==> config.mk <==
export PLATFORM = asap7
export DESIGN_NAME = divider_controller
export DESIGN_NICKNAME = d
export VERILOG_FILES = /design/src/rtl/divider_controller.sv
export SDC_FILE = /design/constraint.sdc
export NUM_CORES = 1
export LEC_CHECK = 0
export BUFFER_PORTS_ARGS = -buffer_cell BUFx2_ASAP7_75t_R
export CORE_AREA = 1 1 5.1 5.3
export CORNER = BC
export CTS_CLUSTER_DIAMETER = 20
export DETAILED_ROUTE_END_ITERATION = 6
export DIE_AREA = 0 0 6.1 6.3
export HOLD_SLACK_MARGIN = 6.0
export PLACE_DENSITY = 0.62
export SYNTH_ARGS = -nofsm -noshare
export SYNTH_HDL_FRONTEND = slang
export SYNTH_SLANG_ARGS = --single-unit
==> constraint.sdc <==
# times in ps, capacitances in fF
create_clock -name clk -period 180 [get_ports clk]
set_input_delay 18 -clock clk [delete_from_list [all_inputs] [get_ports clk]]
set_output_delay 18 -clock clk [all_outputs]
set_load 2 [all_outputs]
==> src/rtl/divider_controller.sv <==
// divider_controller: sequencing FSM for the restoring-division datapath.
// Drives ctrlWord through LOAD, then nBit SHIFT/SUB pairs, then a DONE pulse.
// Ports: clk, rst (sync, active-high), start, msbSub, msbCtr, bZero in;
//        ctrlWord[14:0], busy, done, divErr out.
// Optional feature: define DIV_ZERO_DETECT_EN to send B==0 straight to DONE
// with a divErr pulse; otherwise bZero is ignored and divErr is always 0.
module divider_controller #(
   parameter int nBit = 8
) (
   input  logic        clk,
   input  logic        rst,
   input  logic        start,
   input  logic        msbSub,
   input  logic        msbCtr,
   input  logic        bZero,
   output logic [14:0] ctrlWord,
   output logic        busy,
   output logic        done,
   output logic        divErr
);

   typedef enum logic [2:0] {
      IDLE  = 3'd0,
      LOAD  = 3'd1,
      SHIFT = 3'd2,
      SUB   = 3'd3,
      DONE  = 3'd4
   } state_t;

   // Control words per state (bit map: A 0-2, B 3-4, R 5-7, Q 8-11, Ctr 12-14)
   localparam logic [14:0] CW_LOAD  = 15'h1134; // A ld, B ld, R/Q/Ctr clr
   localparam logic [14:0] CW_SHIFT = 15'h2042; // A sl, R sl, Ctr sl
   localparam logic [14:0] CW_SUB   = 15'h0200; // Q sl
   localparam logic [14:0] CW_KEEP  = 15'h0880; // R load, Q shiftIn

   state_t      state;
   state_t      state_d;
   logic [14:0] ctrl_q;
   logic [14:0] ctrl_d;
   logic        busy_d;
   logic        done_d;
   logic        err_d;
   logic        err_q;
   logic        zero_req;
   logic        unused_ok;

`ifdef DIV_ZERO_DETECT_EN
   assign zero_req  = bZero;
   assign unused_ok = ^{1'b0, 32'(nBit)};
`else
   assign zero_req  = 1'b0;
   assign unused_ok = ^{bZero, 32'(nBit)};
`endif

   // State register and registered outputs
   always_ff @(posedge clk) begin
      if (rst) begin
         state  <= IDLE;
         ctrl_q <= '0;
         busy   <= 1'b0;
         done   <= 1'b0;
         err_q  <= 1'b0;
      end else begin
         state  <= state_d;
         ctrl_q <= ctrl_d;
         busy   <= busy_d;
         done   <= done_d;
         err_q  <= err_d;
      end
   end

   // Next-state logic
   always_comb begin
      state_d = IDLE;
      case (state)
         IDLE: begin
            if (start)
               state_d = zero_req ? DONE : LOAD;
            else
               state_d = IDLE;
         end
         LOAD:    state_d = SHIFT;
         SHIFT:   state_d = SUB;
         SUB:     state_d = msbCtr ? DONE : SHIFT;
         DONE:    state_d = IDLE;
         default: state_d = IDLE;
      endcase
   end

   // Output decode from the next state, so outputs are registered with it
   always_comb begin
      ctrl_d = '0;
      busy_d = 1'b1;
      done_d = 1'b0;
      err_d  = 1'b0;
      case (state_d)
         LOAD:  ctrl_d = CW_LOAD;
         SHIFT: ctrl_d = CW_SHIFT;
         SUB:   ctrl_d = CW_SUB;
         DONE: begin
            done_d = 1'b1;
            err_d  = zero_req && (state == IDLE);
         end
         default: busy_d = 1'b0;
      endcase
   end

   // The subtract/restore choice depends on R-B after the SHIFT edge, which
   // only exists during SUB itself, so those two bits follow msbSub directly.
   assign ctrlWord = ctrl_q |
                     (((state == SUB) && !msbSub) ? CW_KEEP : 15'h0000);
   assign divErr   = err_q;

endmodule

==> results of run 1 <==
-- layout make-up --
type                            instances  area (sq um)
Inverter                               10         0.467
Fill cell                              96          9.94
Tie cell                                5         0.219
Tap cell                               30         0.875
Sequential cell                         7          2.04
Timing Repair Buffer                   19          1.39
Clock buffer                            4         0.292
Multi-Input combinational cell         12          1.18
-- power groups by stage --
stage          clock network [mW]  registers, mW  logic, mW
5_1_grt                    0.0533         0.0676     0.0264
2_1_floorplan                   0         0.0686     0.0206
3_5_place_dp                    0         0.0690     0.0242
3_3_place_gp                    0         0.0690     0.0240
6_report                   0.0505         0.0673     0.0250
4_1_cts                    0.0513         0.0674     0.0252
-- how the worst max path moves through the flow --
stage / endpoint / depth (start not counted)
6_report: ctrlWord[7] / 3
5_1_grt: ctrlWord[7] / 3
4_1_cts: ctrlWord[7] / 3
3_5_place_dp: ctrlWord[7] / 3
3_3_place_gp: ctrlWord[11] / 3
2_1_floorplan: ctrlWord[11] / 3
-- critical path, stage by stage (launching register included) --
cell,delay (ps)
DFFHQNx1,50
OR4x1,30
INVx1,8
BUFx2,16
-- state kept, by name, summed over array words and instances (netlist names) --
register  count
busy          1
state         3
ctrl_q        3
-- per-layer routing --
metal	vias to the layer above	GRT usage [%]	wire length, um
M1	140	-	-
M2	139	4.10	22
M3	27	3.91	25
M4	6	5.28	25
M5	0	1.09	2
M6	0	0	0
M7	-	0	0
-- per-stage QoR --
step / std cells / instance area (sq um)
5_1_grt: 87 / 6.46
4_1_cts: 87 / 6.46
3_5_place_dp: 81 / 6.02
6_report: 87 / 6.46
3_3_place_gp: 81 / 6.02
2_1_floorplan: 46 / 4.78
-- kinds of logic after synthesis --
kind of cell,count (synthesis),share of synthesized area [%]
buffers and inverters,22,29.1
and+or+nand+nor,9,18.4
DFF,7,44.3
AOI/OAI and AO/OA,3,7.28
other,1,0.949
-- repair_timing --
| item | in CTS | in global routing |
|---|---|---|
| hold buffers | 2 | 0 |
| setup buffers | 0 | 0 |
| hold endpoints to repair | 2 | 0 |
-- synth_stat cells (all sizes together) --
library cell	number	area, sq um
AND2	2	0.175
AND3	3	0.277
AND4	1	0.117
BUF	12	0.875
DFFHQN	7	2.04
INV	10	0.467
NAND2	1	0.0875
OA21	1	0.102
OA211	2	0.233
OR3	1	0.0875
OR4	1	0.102
TIELO	1	0.0437
==> qor.yml, run 1 <==
status:
  outcome: "finished clean"
logic_synthesis:
  yosysWarnings: 1
  synth_area_sq_um: 4.61
  synth_seq_cells: 7
  yosysSeqAreaShare_pct: 44.3
  syn_avg_cell_area_sq_um: 0.110
  ys_types: 14
  netlist_instances: 42
setup_path:
  timing.rr.start: "state[1]"
  startpoint: "state[0]"
  crit_type: "register to output port"
  crit_path_max_fanout: 7
  endpoint_kind: "output port"
  arrival_ps: 133
  cp-start-kind: "register"
  cp_data_required_time_ps: 162
  reg2reg_depth: 3
  rrSetupSlack_ps: 71
  r2r_end: "state[2]"
clock_tree:
  root_buffer: "BUFx2"
  tritoncts: "done"
  h-tree-depth: 1
  cts_sinks: 7
  clk_pin_slew_ps: 11
  clock_latency_ps: 27
  numCtsBuffers: 3
  clk_path_buf_depth: 2
  cts-resized-gates: 0
worst_hold_path:
  min_path_type: "input port to register"
  hold_depth: 3
  min_to: "state[2]"
  worstHoldStart: "msbCtr"
floorplan:
  die_y_um: 6.30
  fp.dieW_um: 6.10
  num_rows: 15
  core-area_sq_um: 16.4
  start_util_pct: 28.1
  dieArea_sq_um: 38.4
  pin_count: 24
route:
  num_vias: 312
  dr.pass1.iters: 2
  wl_per_cell_um: 0.874
  ant_nets: 0
  drt_iter0_markers: 3
  remaining_drc_errors: 0
  routed_wl_um: 76
  viasPerCell: 3.59
layout:
  most-common-layout-cells: "BUFx2, INVx1, DFFHQNx1"
  final_nets: 64
  final_util_pct: 39.4
  antenna_cells: 0
  drive_gt1_share_pct: 56.1
  layout_commonest_cell: "BUFx2"
  area_growth_pct: 40.2
power:
  p_seq_share_pct: 47.1
  leakage_nw: 3.40
  powerDensity_nw_per_um2: 22100
  sw_frac_of_total_pct: 26.1
  switchingPower_mw: 0.0373
  internal_power_mw: 0.105
  power_mw: 0.143
  clkPwrFrac_pct: 35.4
  comb_power_share_pct: 17.5
  vdd_drop_max_uv: 4660
global_routing:
  grt_pass1_wl_um: 128
  grtUsageTotal_pct: 2.77
  grt_pass1_vias: 343
  overflow: 0
  grt_start_max_net_pins: 8
sta:
  slew_headroom_pct: 87.3
  finClkSkew_ps: 1.09
  max_freq_mhz: 6620
  finalHoldViolations: 0
  fin_crit_sh_pct: 83.9
  tightest_slew_ps: 40.8
  hold_slack_ps: 14.5
  min_period_ps: 151
  worst_slack_ps: 29.1
  slew_violations: 0
  fin_setup_tns_ps: 0
  setup_violations: 0
  rsz0062_at_grt: "no"
placed_design:
  io_buffers: 17
  place_congestion: 0.471
  place_ws_ps: 59.3
  place.detailed.hpwl_um: 66.9
run:
  cap_violations: 0
Power figures use the tool's default switching activity.
==> run 2: changes to the inputs <==
clock period = 140 ps   (was 180 ps; I/O delays follow)
==> run 2 against run 1 <==
Sequential share of layout area shrank 1.2 points; register-to-register slack lost 46 ps; clock-buffer cell count unchanged; cell area grew 4.7%; core utilization is 1.9 points higher; non-clock buffer count is 3 higher; wire length rose by 5.3%; cell count grew 3.4%; hold slack lost 4.0 ps; critical endpoint unchanged; largest power group unchanged.
==> qor.yml, run 2 (same netlist as run 1, synthesis figures left out) <==
status:
  outcome: "finished clean"
clock_tree:
  tritoncts: "done"
  cts_sinks: 7
  clk_path_buf_depth: 2
  h-tree-depth: 1
  clk_pin_slew_ps: 11
  clock_latency_ps: 27
  root_buffer: "BUFx2"
  numCtsBuffers: 3
power:
  switchingPower_mw: 0.0497
  power_mw: 0.188
  sw_frac_of_total_pct: 26.4
  p_seq_share_pct: 44.8
  comb_power_share_pct: 20.2
  vdd_drop_max_uv: 5630
  clkPwrFrac_pct: 35.0
  internal_power_mw: 0.138
  leakage_nw: 3.87
  powerDensity_nw_per_um2: 27800
route:
  num_vias: 320
  remaining_drc_errors: 0
  route.m4.wl_um: 26
  viasPerCell: 3.56
  wl_m2_um: 22
  wl_per_cell_um: 0.889
  dr.pass1.iters: 2
  routed_wl_um: 80
  drt_iter0_markers: 5
  dr_wl_m3_um: 28
  ant_nets: 0
sta:
  slew_headroom_pct: 93.1
  fin_crit_sh_pct: 97.5
  rsz0062_at_grt: "yes"
  slew_violations: 0
  hold_slack_ps: 10.5
  min_period_ps: 137
  setup_violations: 0
  max_freq_mhz: 7320
  finalHoldViolations: 0
  fin_setup_tns_ps: 0
  finClkSkew_ps: 1.48
  tightest_slew_ps: 21.9
floorplan:
  dieArea_sq_um: 38.4
  start_util_pct: 28.1
  core-area_sq_um: 16.4
  num_rows: 15
  pin_count: 24
  fp.dieW_um: 6.10
  die_y_um: 6.30
setup_path:
  path_buf_inv: 3
  cp_data_required_time_ps: 126
  worst-path-stages: 4
  slowest_delay_ps: 42
  crit_type: "register to output port"
  cp_top_family: "flip-flops"
  reg2reg_depth: 4
  crit_path_max_fanout: 2
  endpoint_kind: "output port"
  cpMaxStageDelayCell: "DFFHQNx1"
  cp-start-kind: "register"
  arrival_ps: 123
  cp_cell_sequence: "INVx2, OR4x1, INVx1, BUFx3"
placed_design:
  io_buffers: 17
  place_congestion: 0.469
  place.detailed.hpwl_um: 66.2
layout:
  layout_commonest_cell: "BUFx2"
  final_util_pct: 41.2
  drive_gt1_share_pct: 60.0
  most-common-layout-cells: "BUFx2, INVx1, DFFHQNx1"
  final_nets: 67
  area_growth_pct: 46.8
  top_regs: "ctrl_q: 3 flops, state: 3 flops, busy: 1 flops"
  antenna_cells: 0
global_routing:
  grt_pass1_wl_um: 130
  grt_pass1_vias: 353
  overflow: 0
  grtUsageTotal_pct: 2.85
  grt_start_max_net_pins: 7
worst_hold_path:
  hold_depth: 3
  min_path_type: "input port to register"
run:
  cap_violations: 0
[run 2: changes by cell type in the layout (fill, tap and decap cells not counted)]
cell      delta
BUFx2        -2
BUFx3        +5
DFFHQNx2     +1
DFFHQNx1     -1
[run 2: worst register-to-register path, delay by kind of cell, from the launching register on]
family / cells / stage delay (ps)
buffers and inverters: 2 / 26
DFF: 1 / 42
and+or+nand+nor: 2 / 40
[run 2: power groups by stage]
stage               sequential [mW]  clock [mW]  combinational (mW)
detailed placement           0.0874           0              0.0336
global route                 0.0844      0.0710              0.0400
CTS                          0.0843      0.0671              0.0380
global placement             0.0874           0              0.0335
finish                       0.0843      0.0659              0.0381
floorplan                    0.0881           0              0.0265
[run 2: stage by stage]
step / std cells / cell area, sq um / worst slack (ps)
5_1_grt: 90 / 6.77 / -1.04
3_5_place_dp: 82 / 6.11 / 24.2
2_1_floorplan: 46 / 4.78 / 21.4
6_report: 90 / 6.77 / 3.46
4_1_cts: 90 / 6.74 / 2.92
3_3_place_gp: 82 / 6.11 / 24.6
[run 2: what timing repair did]
item,CTS,global route
setup endpoints to repair,2,2
hold endpoints to repair,3,0
hold buffers,2,0
pin swaps,0,0
resized for setup,1,2
setup buffers,2,0
[run 2: path summary, 6_finish.rpt]
check | start | to | slack [ps]
max reg2reg | state[1] | state[2] | 25
min reg2reg | state[0] | ctrl_q[12] | 56
max | state[2] | ctrlWord[7] | 3
min | msbCtr | state[2] | 10
[run 2: cell type report]
class,instances,area [sq um]
Clock buffer,4,0.292
Fill cell,98,9.64
Inverter,10,0.467
Multi-Input combinational cell,12,1.18
Sequential cell,7,2.06
Tap cell,30,0.875
Tie cell,5,0.219
Timing Repair Buffer,22,1.68
[run 2: layer usage]
| metal | vias up | GRT usage [%] | part of all wire (%) |
|---|---|---|---|
| M7 | - | 0 | 0 |
| M6 | 0 | 0 | 0 |
| M5 | 0 | 1.41 | 3.8 |
| M4 | 9 | 5.16 | 33 |
| M3 | 26 | 4.48 | 35 |
| M2 | 139 | 3.59 | 28 |
| M1 | 146 | - | - |
==> run 3: changes to the inputs <==
ABC_AREA = 1   (was unset)
PLACE_DENSITY = 0.7   (was 0.62)
==> run 3 against run 2 <==
First-iteration DRC count shrank 20%; global-route usage up 0.33 points; sequential share of layout area fell by 3.6 points; fmax is 1.5% higher; non-clock buffer count decreased by 1; die area stayed put; synthesized cell count up 12%; clock power down 2%; clock-buffer cell count stayed put; largest cell class is now multi-input combinational cells.
==> qor.yml, run 3 <==
status:
  outcome: "finished clean"
power:
  leakage_nw: 4.45
  powerDensity_nw_per_um2: 28100
  vdd_drop_max_uv: 6290
setup_path:
  endpoint_kind: "output port"
  rrSetupSlack_ps: 16
  cp_cell_sequence: "NOR2x2, AND3x1, BUFx2"
  crit_end: "ctrlWord[7]"
  cp_top_family: "flip-flops"
  cpMaxStageDelayCell: "DFFHQNx2"
  timing.rr.start: "state[1]"
  crit_type: "register to output port"
  slowest_delay_ps: 47
  r2r_end: "ctrl_q[9]"
  crit_path_max_fanout: 2
  cp-start-kind: "register"
  worst-path-stages: 3
  cp_data_required_time_ps: 126
  reg2reg_depth: 5
  startpoint: "state[1]"
  arrival_ps: 120
  path_buf_inv: 1
placed_design:
  dpl_cell_area_sq_um: 7.12
  io_buffers: 17
  place_congestion: 0.476
  place.detailed.hpwl_um: 74.9
sta:
  slew_headroom_pct: 90.5
  min_period_ps: 134
  slew_violations: 0
  fin_setup_tns_ps: 0
  rsz0062_at_grt: "no"
  fin_crit_sh_pct: 96.1
  setup_violations: 0
  max_freq_mhz: 7440
  finClkSkew_ps: 1.41
  tightest_slew_ps: 30.5
  finalHoldViolations: 0
floorplan:
  pin_count: 24
  num_rows: 15
  die_y_um: 6.30
  start_util_pct: 34.8
  core-area_sq_um: 16.4
  dieArea_sq_um: 38.4
  fp.dieW_um: 6.10
clock_tree:
  clk_pin_slew_ps: 11
  root_buffer: "BUFx2"
  numCtsBuffers: 3
  clock_latency_ps: 27
  tritoncts: "done"
  h-tree-depth: 1
  cts_sinks: 7
  clk_path_buf_depth: 2
route:
  num_vias: 359
  remaining_drc_errors: 0
  drt_iter0_markers: 4
  dr.pass1.iters: 2
  routed_wl_um: 85
  ant_nets: 0
  viasPerCell: 3.82
  wl_per_cell_um: 0.904
layout:
  multi_input_area_sq_um: 2.35
  antenna_cells: 0
  final_nets: 71
  most-common-layout-cells: "BUFx2, INVx1, TIELOx1"
  area_growth_pct: 36.6
  drive_gt1_share_pct: 56.3
  regArea_sq_um: 2.08
  design_area_sq_um: 7.79
  fillers: 96
  top_regs: "ctrl_q: 3 flops, state: 3 flops, busy: 1 flops"
  layout_commonest_cell: "BUFx2"
logic_synthesis:
  synth_seq_cells: 7
  synth.most_common_cell: "BUFx2"
  synth.area.top_cells: "DFFHQNx1, BUFx2, NAND2x2"
  synth_top_area_cell: "DFFHQNx1"
  synth_area_sq_um: 5.70
  synth-main-ff-cell: "DFFHQNx1"
  ys_types: 16
  yosysTopAreaCellShare_pct: 35.8
  yosysWarnings: 1
  netlist_instances: 47
  syn_avg_cell_area_sq_um: 0.121
  yosysSeqAreaShare_pct: 35.8
  synthArstFlopShare_pct: 0
  synthTopCellsByCount: "BUFx2, DFFHQNx1, INVx1"
global_routing:
  grtUsageTotal_pct: 3.18
  grt_pass1_wl_um: 147
  overflow: 0
  grt_start_max_net_pins: 6
  grt_pass1_vias: 366
worst_hold_path:
  min_path_type: "input port to register"
run:
  cap_violations: 0
-- run 3: changes by cell type in the layout (fill, tap and decap cells not counted), moves of 2 or more --
cell,delta
NAND2x2,+3
INVx2,-2
AOI21x1,+3
DFFHQNx1,-2
BUFx3,-2
NAND3x1,+2
OA211x2,-2
DFFHQNx2,+2
NOR2x1,+3
NOR2x2,+2
-- run 3: kinds of logic (layout without fill, tap and decap cells) --
kind of cell / Yosys count / count (layout) / share of synthesized area (%)
buffers and inverters: 20 / 33 / 22.3
AND/OR/NAND/NOR: 15 / 15 / 33.0
flip-flops: 7 / 7 / 35.8
AO/OA/AOI/OAI: 4 / 4 / 8.18
other: 1 / 5 / 0.767
-- run 3: metal layers --
metal  part of all wire, %  up-vias  track usage, %  wire [um]
M7                       0        -               0          0
M6                       0        0               0          0
M5                     5.9        0            1.52          5
M4                      19        8            4.01         16
M3                      40       26            5.04         34
M2                      32      169            5.54         27
M1                       -      156               -          -
-- run 3: worst min path at each step --
stage,from,end,slack [ps],depth (start not counted)
2_1_floorplan,rst,busy,9,1
3_3_place_gp,rst,busy,27,2
3_5_place_dp,rst,busy,27,2
4_1_cts,rst,busy,8,3
5_1_grt,rst,busy,8,3
6_report,rst,busy,9,3
-- run 3: area by class of cell --
class	instances	area share [%]
clock buffer	4	3.75
inverter	8	5.06
multi-input combinational	19	30.1
sequential	7	26.8
tap	30	11.2
tie	5	2.81
timing repair buffer	21	20.2
-- run 3: power by group --
| part | internal (mW) | switching [mW] |
|---|---|---|
| logic | 0.0271 | 0.0365 |
| clock network | 0.0376 | 0.0273 |
| registers | 0.0863 | 0.00433 |
| total | 0.151 | 0.0681 |
-- run 3: through the flow --
| stage | util (%) | setup slack (ps) | hold slack [ps] | total power [mW] | cells |
|---|---|---|---|---|---|
| 3_5_place_dp | 43.4 | 6.62 | 26.7 | 0.151 | 86 |
| 2_1_floorplan | - | 8.58 | 8.73 | 0.142 | 51 |
| 4_1_cts | 47.4 | 2.47 | 7.84 | 0.220 | 94 |
| 6_report | 47.5 | 5.51 | 8.58 | 0.219 | 94 |
| 5_1_grt | 47.5 | 0.779 | 7.95 | 0.226 | 94 |
| 3_3_place_gp | 43.4 | 8.14 | 26.5 | 0.151 | 86 |
-- run 3: worst min-delay path, delay by kind of cell --
kind	cells	cell delay, ps
AOI/OAI and AO/OA	1	7
buffers and inverters	2	26
-- run 3: what timing repair did --
action | in CTS | in global routing
setup buffers | 3 | 0
endpoints found under the hold margin | 3 | 0
endpoints found under the setup margin | 2 | 2
gates resized for setup | 2 | 1
hold buffers | 1 | 0
